<file path="src/rtl/ram_dp_sync_param.sv">
// Parametrised synchronous simple-dual-port RAM: one write port and one read port on one clock.
// After reset the array is cleared by a sweep of DEPTH cycles, during which accesses are ignored.
// Reads have a latency of 1 cycle, or 2 cycles with OUT_REG. rd_valid marks each new result.
// Same-address read-during-write returns old data (RDW_MODE=0) or the incoming data (RDW_MODE=1).
// Addresses >= DEPTH never touch the array; they raise a one-cycle addr_err pulse.
module ram_dp_sync_param #(
  parameter int unsigned WIDTH    = 8,
  parameter int unsigned DEPTH    = 16,
  parameter int unsigned ADDR_W   = 4,
  parameter int unsigned RDW_MODE = 0,
  parameter int unsigned OUT_REG  = 0
) (
  input  logic              clk,
  input  logic              rst,
  input  logic              We,
  input  logic [ADDR_W-1:0] Wr_addr,
  input  logic [WIDTH-1:0]  data_in,
  input  logic              Re,
  input  logic [ADDR_W-1:0] Rd_addr,
  output logic [WIDTH-1:0]  data_out,
  output logic              rd_valid,
  output logic              init_busy,
  output logic              addr_err
);

  // The array index only needs enough bits for DEPTH entries. In-range addresses fit in it.
  localparam int unsigned   IdxW     = (DEPTH > 1) ? $clog2(DEPTH) : 1;
  localparam logic [ADDR_W:0]   DepthL   = (ADDR_W + 1)'(DEPTH);
  localparam logic [ADDR_W-1:0] LastAddr = ADDR_W'(DEPTH - 1);

  typedef enum logic {StInit, StReady} state_e;

  state_e            state_q;
  logic [ADDR_W-1:0] cnt_q;
  logic              init_busy_q;

  logic [WIDTH-1:0]  mem_q [DEPTH];

  logic              ready;
  logic              wr_ok;
  logic              rd_ok;
  logic              rd_fire;
  logic [WIDTH-1:0]  rd_word;

  logic              mem_we;
  logic [IdxW-1:0]   mem_waddr;
  logic [WIDTH-1:0]  mem_wdata;

  logic              v1_q;
  logic [WIDTH-1:0]  d1_q;
  logic              err_q;

  assign ready   = (state_q == StReady);
  assign wr_ok   = ({1'b0, Wr_addr} < DepthL);
  assign rd_ok   = ({1'b0, Rd_addr} < DepthL);
  assign rd_fire = ready && Re;

  // Clear-sweep FSM: counts through every address once, then enables accesses.
  always_ff @(posedge clk or negedge rst) begin
    if (!rst) begin
      state_q     <= StInit;
      cnt_q       <= '0;
      init_busy_q <= 1'b1;
    end else begin
      case (state_q)
        StInit: begin
          cnt_q <= cnt_q + ADDR_W'(1);
          if (cnt_q == LastAddr) begin
            state_q     <= StReady;
            init_busy_q <= 1'b0;
            cnt_q       <= '0;
          end
        end
        StReady: begin
          state_q <= StReady;
        end
        default: begin
          state_q <= StInit;
        end
      endcase
    end
  end

  // Array write port: the sweep owns it during init, the user port afterwards.
  always_comb begin
    mem_we    = 1'b0;
    mem_waddr = cnt_q[IdxW-1:0];
    mem_wdata = '0;
    if (!ready) begin
      mem_we = 1'b1;
    end else if (We && wr_ok) begin
      mem_we    = 1'b1;
      mem_waddr = Wr_addr[IdxW-1:0];
      mem_wdata = data_in;
    end
  end

  // Array storage; deliberately not reset, the sweep clears it instead.
  always_ff @(posedge clk) begin
    if (mem_we) begin
      mem_q[mem_waddr] <= mem_wdata;
    end
  end

  // Read word selection, including the out-of-range zero and the same-address bypass.
  always_comb begin
    rd_word = '0;
    if (rd_ok) begin
      if ((RDW_MODE != 0) && We && (Wr_addr == Rd_addr)) begin
        rd_word = data_in;
      end else begin
        rd_word = mem_q[Rd_addr[IdxW-1:0]];
      end
    end
  end

  // First read stage and address error strobe; data holds when no read fires.
  always_ff @(posedge clk or negedge rst) begin
    if (!rst) begin
      v1_q  <= 1'b0;
      d1_q  <= '0;
      err_q <= 1'b0;
    end else begin
      v1_q  <= rd_fire;
      err_q <= ready && ((We && !wr_ok) || (Re && !rd_ok));
      if (rd_fire) begin
        d1_q <= rd_word;
      end
    end
  end

  if (OUT_REG != 0) begin : g_out_reg
    logic             v2_q;
    logic [WIDTH-1:0] d2_q;

    // Optional output stage; forwards each result one cycle later and holds otherwise.
    always_ff @(posedge clk or negedge rst) begin
      if (!rst) begin
        v2_q <= 1'b0;
        d2_q <= '0;
      end else begin
        v2_q <= v1_q;
        if (v1_q) begin
          d2_q <= d1_q;
        end
      end
    end

    assign data_out = d2_q;
    assign rd_valid = v2_q;
  end else begin : g_no_out_reg
    assign data_out = d1_q;
    assign rd_valid = v1_q;
  end

  assign init_busy = init_busy_q;
  assign addr_err  = err_q;

endmodule

</file>
<file path="config.mk">
export PLATFORM = asap7
export DESIGN_NAME = ram_dp_sync_param
export DESIGN_NICKNAME = d
export VERILOG_FILES = /design/src/rtl/ram_dp_sync_param.sv
export SDC_FILE = /design/constraint.sdc
export NUM_CORES = 1
export LEC_CHECK = 0
export ABC_AREA = 0
export ABC_CLOCK_PERIOD_IN_PS = 250
export BUFFER_PORTS_ARGS = -buffer_cell BUFx2_ASAP7_75t_R
export CELL_PAD_IN_SITES_DETAIL_PLACEMENT = 0
export CELL_PAD_IN_SITES_GLOBAL_PLACEMENT = 1
export CORE_UTILIZATION = 45
export CORNER = TC
export CTS_CLUSTER_SIZE = 28
export DETAILED_ROUTE_END_ITERATION = 6
export PLACE_DENSITY_LB_ADDON = 0.1
export SYNTH_ARGS = -nofsm -noshare
export SYNTH_HDL_FRONTEND = slang
export SYNTH_SLANG_ARGS = --single-unit
</file>
<file path="constraint.sdc">
# times in ps, capacitances in fF
create_clock -name clk -period 250 [get_ports clk]
set_clock_uncertainty 15 [all_clocks]
set_input_delay 75 -clock clk [delete_from_list [all_inputs] [get_ports clk]]
set_output_delay 75 -clock clk [all_outputs]
set_load 1 [all_outputs]
</file>
==> results.py, run 1 <==
metrics = {
    "critical_path": {
        "critPathKind": "reg -> reg",
        "path_max_fanout": 6,
        "crit_chain": "BUFx3, BUFx6f, OR4x1, AO22x2, BUFx6f, NAND2x1, OA21x2",
        "cp_slowest_stage_delay_ps": 61,
        "cp.required_ps": 304,
        "crit_slowest_cell": "DFFASRHQNx1",
        "cpMostUsedCell": "BUFx6f",
        "critPathLaunchType": "register",
        "critPathArrivalTime_ps": 350,
        "cp-end-kind": "register",
    },
    "global_route": {
        "grt.overflow.total": 0,
        "grt_usage_pct": 9.47,
        "grt_max_degree": 27,
        "grt_pass1_vias": 6407,
        "use_m4_pct": 2.08,
        "use_m2_pct": 21.5,
        "grt_pass1_wl_um": 3390,
        "m3_usage_pct": 20.1,
        "grt.busiest_layer": "M2",
    },
    "job": {
        "cap_viol_max_count": 0,
    },
    "die": {
        "die_w_um": 17.1,
        "num_io_pins": 31,
        "die_h_um": 17.1,
        "dieArea_sq_um": 291,
        "start_util_pct": 45.7,
        "coreArea_sq_um": 223,
        "fp-row-count": 55,
    },
    "synthesis": {
        "syn_inst": 758,
        "synth_warnings": 1,
        "yosysTopAreaCellShare_pct": 36.6,
        "async_flop_share_pct": 10.5,
        "yosys.area_share.simple_pct": 24.1,
        "synth_seq_cells": 143,
        "synth_fa_ha_area_share_pct": 0,
        "synthFlopType": "DFFHQNx1",
        "synth_comb_area_leader": "simple AND/OR/NAND/NOR gates",
        "netlist_area_sq_um": 102,
        "ys_seq_area_share_pct": 42.2,
        "avgSynthCellArea_sq_um": 0.135,
        "synth_compound_area_share_pct": 22.8,
        "synth-xor-area-share_pct": 0.472,
        "ys_types": 30,
        "yosysTopAreaCell": "DFFHQNx1",
        "yosys-top-cells-area": "DFFHQNx1 37%, NAND2x1 18%, OA21x2 13%, DFFASRHQNx1 5.6%, OA211x2 4.6%",
    },
    "sta": {
        "finalSetupTns_ps": -5029,
        "slew-limit-headroom_pct": 70.2,
        "tightestPinTransition_ps": 95.2,
        "final.setup.worst_slack_ps": -45.7,
        "rsz0062_at_grt": "yes",
        "post-route-period-util_pct": 118,
        "fmax_mhz": 3380,
        "fin_crit_ps": 296,
        "maxSlewViolCount": 0,
        "finalSetupViolations": 146,
        "report.final.hold_viol_count": 0,
    },
    "power_and_ir_drop": {
        "peakVddDrop_v": 0.00601,
        "p_int_uw": 1710,
        "p_per_area_nw_per_um2": 18700,
        "power_frac_comb_pct": 21.0,
        "pwr-share-seq_pct": 44.3,
        "leakagePower_uw": 0.113,
        "power_uw": 2290,
        "pwr-share-clk_pct": 34.6,
        "p_sw_uw": 583,
        "sw_frac_of_total_pct": 25.5,
    },
    "outcome": {
        "violations": "setup timing",
        "status": "finished, violations left",
    },
    "cells_and_area": {
        "drive_above_1_share_pct": 52.9,
        "layout_commonest_cell": "NAND2x1",
        "final_util_pct": 54.9,
        "num-fill-cells": 1163,
        "seqCellArea_sq_um": 43.0,
        "multiInputGateArea_sq_um": 53.5,
        "antenna_cells": 0,
        "stdcell_count": 967,
        "mostFrequentLayoutCells": "138 x NAND2x1, 129 x OA21x2, 128 x DFFHQNx1, 76 x NAND2x2, 50 x INVx1",
        "nets": 865,
        "area_delta_synth_final_pct": 20.0,
    },
    "routing": {
        "routed_wl_um": 2310,
        "ant_nets": 0,
        "avgRoutedWirePerCell_um": 2.39,
        "vias_per_cell": 7.13,
        "drt-pass1-iter-count": 4,
        "wl_m2_um": 951,
        "vias": 6897,
        "drcViolationCount": 0,
        "wl_m3_um": 1180,
        "drt_iter0_drc": 145,
        "wl_m4_um": 136,
    },
    "place": {
        "routabilityCongestion": 0.555,
        "placedCellCount": 913,
        "dp_slack_ps": -50.4,
        "dp_hpwl_um": 1500,
        "numPortBuffers": 29,
    },
    "clock_network": {
        "clockBufferDepth": 2,
        "cts_root_buffer": "BUFx4",
        "insertion_delay_ps": 84,
        "htreeDepth": 4,
        "clock_sinks": 143,
        "cts.reportedPaths.clkPinSlew_ps": 16,
        "cts_tree": "done",
        "cts_buffers": 17,
    },
    "worst_hold_path": {
        "hp-class": "in -> async",
    },
}
==> Yosys cell counts, types with 2 or more instances <==
library cell / count
AND2x2: 14
AND3x1: 8
AND4x1: 4
AO211x2: 2
AO21x1: 11
AO22x1: 8
AO33x2: 12
AOI21x1: 8
BUFx12f: 8
BUFx2: 21
BUFx3: 12
BUFx6f: 22
DFFASRHQNx1: 15
DFFHQNx1: 128
INVx1: 55
NAND2x1: 214
NOR2x1: 2
OA211x2: 40
OA21x2: 129
OA33x2: 2
OR2x2: 2
OR3x1: 15
OR4x1: 16
OR4x2: 2
XNOR2x2: 3
==> sequential cells by signal (all words and copies together), names as in the netlist <==
signal,flops
mem_q,128
data_out,8
cnt_q,4
init_busy,1
rd_valid,1
ready,1
==> layer usage <==
metal / part of all wire (%) / vias to the layer above
M5: 1.7 / 0
M4: 5.9 / 36
M6: 0 / 0
M3: 51 / 267
M7: 0 / -
M2: 41 / 3898
M1: - / 2696
==> final timing paths <==
kind	start	to	slack [ps]	depth (start not counted)
worst max-delay path	ready$_DFF_PN0_	mem_q[7][0]$_DFFE_PP_	-46	7
worst min-delay path	rst	data_out[5]$_DFFE_PN0P_	13	3
worst max register to register	ready$_DFF_PN0_	mem_q[7][0]$_DFFE_PP_	-46	7
worst min register to register	mem_q[0][1]$_DFFE_PP_	mem_q[0][1]$_DFFE_PP_	51	2
max in group asynchronous	rst	init_busy$_DFFE_PN1P_	145	3
min in group clk	Re	rd_valid$_DFF_PN0_	35	4
==> logic make-up after synthesis <==
group           count (synthesis)
compound gates                212
xor+xnor                        3
buf+inv                       121
flops                         143
other cells                     2
simple gates                  277
==> cell type report <==
type                    count  area share [%]
clock buffers              28            5.03
clock inverters             3           0.203
inverters                  57            2.18
multi-input cells         494            43.7
flip-flops and latches    143            35.1
well taps                 110            2.62
tie cells                  16           0.572
repair buffers            116            10.5
==> worst max-delay path: cells and delay by family, from the launching register on <==
kind,cells,cell delay [ps]
buf+inv,3,73
flops,1,61
compound gates,2,64
simple gates,2,60
==> power by group through the flow <==
stage	Combinational, uW	Sequential, uW	Clock (uW)
after floorplan	406	1010	0
after global placement	444	1020	0
after detailed placement	449	1020	0
after CTS	464	1000	795
after global routing	505	1020	817
final	482	1020	793
==> stage by stage <==
stage                     area, sq um  hold WS, ps
after floorplan                   107         33.3
after global placement            110         50.3
after detailed placement          110         50.1
after CTS                         119         2.24
after global routing              122         11.8
final                             122         12.9
==> what timing repair did <==
| item | in CTS | in global routing |
|---|---|---|
| cloned | 6 | 6 |
| resized for setup | 46 | 53 |
| setup buffers | 6 | 3 |
| pin swaps | 14 | 16 |
| hold endpoints to repair | 15 | 3 |
| hold buffers | 1 | 1 |
| endpoints found under the setup margin | 146 | 146 |
Note: power is estimated with default switching activity, not from simulation.
==> run 2: changes to the inputs <==
--- a/config.mk
+++ b/config.mk
@@ -20 +20,2 @@
 export SYNTH_SLANG_ARGS = --single-unit
+export TNS_END_PERCENT = 5
==> constraint.sdc (replaced) <==
# times in ps, capacitances in fF
create_clock -name clk -period 250 [get_ports clk]
set_clock_uncertainty 15 [all_clocks]
set_input_delay 62.5 -clock clk [delete_from_list [all_inputs] [get_ports clk]]
set_output_delay 62.5 -clock clk [all_outputs]
set_load 1 [all_outputs]
==> run 2 against run 1 <==
Effect of this change: the flow still finishes with violations (setup timing); sequential share of layout area is 2.4 points higher; worst hold slack better by 0.70 ps; clock power is 2% higher; maximum frequency is 2.2% higher; die area stayed put; final area is 6.4% lower; total power is 2.3% lower; sequential power hardly changed; setup slack better by 6.4 ps; final cell count is 2.6% lower; core utilization is 3.5 points lower; global-route usage hardly changed.
==> results.py, run 2 (same netlist as run 1, synthesis figures left out) <==
metrics = {
    "outcome": {
        "status": "finished, violations left",
        "violations": "setup timing",
    },
    "power_and_ir_drop": {
        "p_per_area_nw_per_um2": 19600,
        "power_frac_comb_pct": 19.8,
        "peakVddDrop_v": 0.00767,
        "p_sw_uw": 565,
        "pwr-share-seq_pct": 44.1,
        "pwr-share-clk_pct": 36.1,
        "leakagePower_uw": 0.100,
        "sw_frac_of_total_pct": 25.3,
        "p_int_uw": 1670,
    },
    "clock_network": {
        "cts_tree": "done",
        "clock_sinks": 143,
        "cts_root_buffer": "BUFx4",
        "htreeDepth": 4,
        "clockBufferDepth": 2,
        "cts.reportedPaths.clkPinSlew_ps": 16,
        "insertion_delay_ps": 85,
        "cts_buffers": 17,
    },
    "global_route": {
        "grt.busiest_layer": "M2",
        "grt_pass1_wl_um": 3370,
        "use_m2_pct": 21.6,
        "use_m4_pct": 2.70,
        "grt_usage_pct": 9.44,
        "grt_pass1_vias": 6249,
        "grt_max_degree": 31,
        "m3_usage_pct": 19.6,
        "grt.overflow.total": 0,
    },
    "cells_and_area": {
        "largest_reg_flops": 128,
        "layout_commonest_cell": "NAND2x1",
        "regMostFlops": "mem_q",
        "final_area_sq_um": 114,
        "antenna_cells": 0,
        "mostFrequentLayoutCells": "210 x NAND2x1, 129 x OA21x2, 128 x DFFHQNx1, 51 x INVx1, 40 x OA211x2",
        "nets": 839,
        "drive_above_1_share_pct": 41.5,
        "area_delta_synth_final_pct": 12.3,
        "stdcell_count": 942,
        "final_util_pct": 51.4,
    },
    "sta": {
        "maxSlewViolCount": 0,
        "final.setup.worst_slack_ps": -39.4,
        "slew-limit-headroom_pct": 71.0,
        "rsz0062_at_grt": "yes",
        "tightestPinTransition_ps": 92.8,
        "fmax_mhz": 3460,
        "post-route-period-util_pct": 116,
        "finalSetupViolations": 146,
        "fin_crit_ps": 289,
        "report.final.hold_viol_count": 0,
    },
    "critical_path": {
        "critPathKind": "reg -> reg",
        "critPathLaunchType": "register",
        "cp-end-kind": "register",
        "cp.required_ps": 313,
        "crit_chain": "BUFx3, OR4x1, AO22x1, BUFx6f, BUFx3, OA21x2",
        "path_max_fanout": 14,
        "r2r_cells": 6,
        "cp_slowest_stage_delay_ps": 76,
        "cpMostUsedCell": "BUFx3",
        "critPathArrivalTime_ps": 352,
        "crit_slowest_cell": "DFFASRHQNx1",
    },
    "place": {
        "dpl_cell_area_sq_um": 107,
        "dp_hpwl_um": 1480,
        "placedCellCount": 902,
        "routabilityCongestion": 0.553,
        "numPortBuffers": 29,
    },
    "routing": {
        "drcViolationCount": 0,
        "drt_iter0_drc": 142,
        "avgRoutedWirePerCell_um": 2.29,
        "wl_m3_um": 1100,
        "routed_wl_um": 2160,
        "vias_per_cell": 7.15,
        "drt-pass1-iter-count": 3,
        "wl_m4_um": 123,
        "ant_nets": 0,
        "wl_m2_um": 901,
        "vias": 6737,
    },
    "die": {
        "die_w_um": 17.1,
        "num_io_pins": 31,
        "fp-row-count": 55,
        "die_h_um": 17.1,
        "dieArea_sq_um": 291,
        "coreArea_sq_um": 223,
        "start_util_pct": 45.7,
    },
    "worst_hold_path": {
        "hold_depth": 3,
        "hp-class": "in -> reg",
    },
    "job": {
        "cap_viol_max_count": 0,
    },
}
run 2: cell count changes in the layout (fill, tap and decap cells not counted), moves of 3 or more:
cell	before	now
AND2x2	11	14
AND2x4	3	0
AO21x1	5	11
AO21x2	6	0
AO22x2	9	5
BUFx3	46	35
BUFx4f	3	0
BUFx6f	39	30
INVx5	1	4
NAND2x1	138	210
NAND2x2	76	4
run 2: path summary, 6_finish.rpt:
| kind | from | endpoint | slack (ps) |
|---|---|---|---|
| max | ready$_DFF_PN0_ | mem_q[10][2]$_DFFE_PP_ | -39 |
| min | Rd_addr[3] | data_out[5]$_DFFE_PN0P_ | 14 |
| max reg2reg | ready$_DFF_PN0_ | mem_q[10][2]$_DFFE_PP_ | -39 |
| min reg2reg | init_busy$_DFFE_PN1P_ | init_busy$_DFFE_PN1P_ | 50 |
| max in group asynchronous | rst | init_busy$_DFFE_PN1P_ | 154 |
| min in group asynchronous | rst | cnt_q[1]$_DFFE_PN0N_ | 17 |
run 2: what timing repair did:
| action | 4_1_cts | 5_1_grt |
|---|---|---|
| resized for setup | 26 | 2 |
| cloned | 4 | 0 |
| setup buffers | 1 | 0 |
| setup endpoints to repair | 146 | 147 |
| hold buffers | 2 | 1 |
| hold endpoints to repair | 15 | 6 |
| pin swaps | 7 | 1 |
run 2: routing by layer:
layer / share of wire [%] / up-vias
M1: - / 2639
M5: 1.8 / 0
M2: 42 / 3820
M7: 0 / -
M6: 0 / 0
M3: 51 / 237
M4: 5.7 / 41
run 2: cell type report:
type | instances | area (sq um)
Fill cell | 1115 | 108
Multi-Input combinational cell | 492 | 48.7
Sequential cell | 143 | 43.0
Timing Repair Buffer | 91 | 9.71
Clock buffer | 26 | 6.01
Tap cell | 110 | 3.21
Inverter | 57 | 2.61
Tie cell | 16 | 0.700
Clock inverter | 6 | 0.554
Timing Repair inverter | 1 | 0.0437
run 2: metrics by stage:
stage	total power (uW)	setup TNS [ps]	setup slack [ps]	hold WS (ps)
finish	2240	-4158	-39.4	13.6
global route	2300	-5185	-46.0	9.02
CTS	2250	-4179	-37.4	0.265
detailed placement	1440	-4967	-54.7	50.3
global placement	1440	-4704	-54.8	49.8
floorplan	1380	-2843	-40.1	20.8
run 2: power groups by stage:
stage | Combinational [uW] | Clock (uW) | Sequential, uW
floorplan | 385 | 0 | 996
global placement | 432 | 0 | 1010
detailed placement | 436 | 0 | 1010
CTS | 444 | 814 | 988
global route | 466 | 835 | 996
finish | 443 | 808 | 987
run 2: critical path, delay by kind of cell, from the launching register on:
kind / cells / cell delay (ps)
compound gates: 2 / 57
simple gates: 1 / 43
buf+inv: 3 / 84
flops: 1 / 76
==> run 3: changes to the inputs <==
Settings changed: ABC_CLOCK_PERIOD_IN_PS 250 to 330, CORE_UTILIZATION 45 to 50.
Clock period 250 ps to 330 ps, I/O delays scaled along.
==> run 3 against run 2 <==
Effect of this change: the run now ends clean; clock power decreased by 29%; sequential share of layout area up 1.5 points; register-to-register slack gained 66 ps; total power down 26%; sequential cell count is the same; final area fell by 3.8%; setup slack better by 66 ps; worst hold slack lost 10 ps; largest cell class unchanged.
==> results.py, run 3 (same netlist as run 1, synthesis figures left out) <==
metrics = {
    "critical_path": {
        "cp-end-kind": "register",
        "crit_chain": "BUFx3, OR2x2, OA33x2, AO21x1, BUFx6f, NAND2x1, OA21x2",
        "path_max_fanout": 16,
        "cp.required_ps": 385,
        "critPathKind": "reg -> reg",
        "critPathLaunchType": "register",
        "cp_slowest_stage_delay_ps": 65,
        "crit_slowest_cell": "DFFASRHQNx1",
        "critPathArrivalTime_ps": 358,
    },
    "cells_and_area": {
        "mostFrequentLayoutCells": "214 x NAND2x1, 129 x OA21x2, 128 x DFFHQNx1, 55 x INVx1, 40 x OA211x2",
        "drive_above_1_share_pct": 37.9,
        "regMostFlops": "mem_q",
        "area_delta_synth_final_pct": 7.98,
        "layout_commonest_cell": "NAND2x1",
        "largest_reg_flops": 128,
        "final_area_sq_um": 110,
        "antenna_cells": 0,
        "nets": 812,
    },
    "routing": {
        "vias": 6609,
        "drt-pass1-iter-count": 3,
        "vias_per_cell": 7.27,
        "drt_iter0_drc": 114,
        "drcViolationCount": 0,
        "avgRoutedWirePerCell_um": 2.24,
        "ant_nets": 0,
        "routed_wl_um": 2030,
    },
    "clock_network": {
        "clock_sinks": 143,
        "clockBufferDepth": 2,
        "insertion_delay_ps": 84,
        "cts.reportedPaths.clkPinSlew_ps": 16,
        "cts_tree": "done",
        "cts_setup_buffers": 0,
        "htreeDepth": 4,
        "cts_root_buffer": "BUFx4",
        "cts_buffers": 17,
    },
    "worst_hold_path": {
        "hp-class": "in -> async",
    },
    "die": {
        "die_h_um": 16.3,
        "coreArea_sq_um": 199,
        "num_io_pins": 31,
        "fp-row-count": 52,
        "dieArea_sq_um": 265,
        "start_util_pct": 51.1,
        "die_w_um": 16.3,
    },
    "sta": {
        "tightestPinTransition_ps": 128,
        "finalSetupTns_ps": 0,
        "maxSlewViolCount": 0,
        "fin_crit_ps": 303,
        "post-route-period-util_pct": 91.9,
        "report.final.hold_viol_count": 0,
        "finalSetupViolations": 0,
        "slew-limit-headroom_pct": 60.1,
        "rsz0062_at_grt": "no",
        "fmax_mhz": 3300,
    },
    "place": {
        "dpl_cell_area_sq_um": 104,
        "dp_hpwl_um": 1440,
        "routabilityCongestion": 0.541,
        "numPortBuffers": 29,
    },
    "job": {
        "cap_viol_max_count": 0,
    },
    "power_and_ir_drop": {
        "leakagePower_uw": 0.0919,
        "p_per_area_nw_per_um2": 15000,
        "peakVddDrop_v": 0.00486,
        "power_uw": 1650,
    },
    "global_route": {
        "grt_max_degree": 43,
        "grt_pass1_vias": 6261,
        "grt.overflow.total": 0,
        "grt_usage_pct": 9.59,
        "grt_pass1_wl_um": 3200,
    },
    "outcome": {
        "status": "completed",
    },
}
-- run 3: cell types whose count changed in the layout (fill, tap and decap cells not counted), moves of 4 or more --
cell     previous run  this run
BUFx3              35        17
BUFx6f             30        19
BUFx2              25        31
AO22x1              3         8
AO22x2              5         0
INVx2               6         1
INVx1              51        55
INVx5               4         0
NAND2x1           210       214
NAND2x2             4         0
-- run 3: stage by stage --
step / hold WS [ps] / instances / setup WS [ps] / util [%]
5_1_grt: 0.593 / 909 / 18.7 / 55.2
6_report: 3.17 / 909 / 26.7 / 55.2
4_1_cts: 2.08 / 909 / 29.5 / 55.2
3_5_place_dp: 50.2 / 876 / 14.7 / 52.1
3_3_place_gp: 50.4 / 876 / 15.5 / 52.1
2_1_floorplan: 40.8 / 772 / 39.3 / -
-- run 3: where the power goes --
group | internal (uW) | switching, uW | leakage (uW)
logic | 199 | 127 | 0.0509
registers | 666 | 82.3 | 0.0319
clock network | 369 | 204 | 0.00903
total | 1230 | 413 | 0.0919
-- run 3: path summary, 6_finish.rpt --
| check | startpoint | end | cells past startpoint | slack (ps) |
|---|---|---|---|---|
| max in group asynchronous | rst | init_busy$_DFFE_PN1P_ | 2 | 248 |
| setup reg to reg | ready$_DFF_PN0_ | mem_q[12][2]$_DFFE_PP_ | 7 | 27 |
| min in group clk | Re | rd_valid$_DFF_PN0_ | 3 | 30 |
| hold reg to reg | init_busy$_DFFE_PN1P_ | init_busy$_DFFE_PN1P_ | 2 | 50 |
| setup / recovery | ready$_DFF_PN0_ | mem_q[12][2]$_DFFE_PP_ | 7 | 27 |
| hold / removal | rst | cnt_q[2]$_DFFE_PN0N_ | 2 | 3 |
-- run 3: cell type report --
cell class	count	area (sq um)
clock buffers	27	5.76
clock inverters	5	0.365
fillers	1026	89.3
inverters	57	2.54
multi-input cells	492	48.3
flip-flops and latches	143	43.0
well taps	104	3.03
tie cells	16	0.700
repair buffers	65	6.37
-- run 3: metal layers --
layer  vias up  share of wire [%]  global-route usage [%]  routed length (um)
M7           -                  0                       0                   0
M6           0                  0                       0                   0
M5           0                1.6                    1.87                  33
M4          48                5.7                    2.35                 115
M3         258                 53                    20.9                1070
M2        3718                 40                    21.1                 815
M1        2585                  -                       -                   -
-- run 3: timing repair --
item                       4_1_cts  5_1_grt
setup endpoints to repair        0        0
hold buffers                     1        0
gates resized for setup          0        0
hold endpoints to repair        15        0
-- run 3: critical path, delay by kind of cell, from the launching register on --
family | cells | cell delay (ps)
buf+inv | 2 | 59
simple gates | 2 | 45
compound gates | 3 | 95
flops | 1 | 65
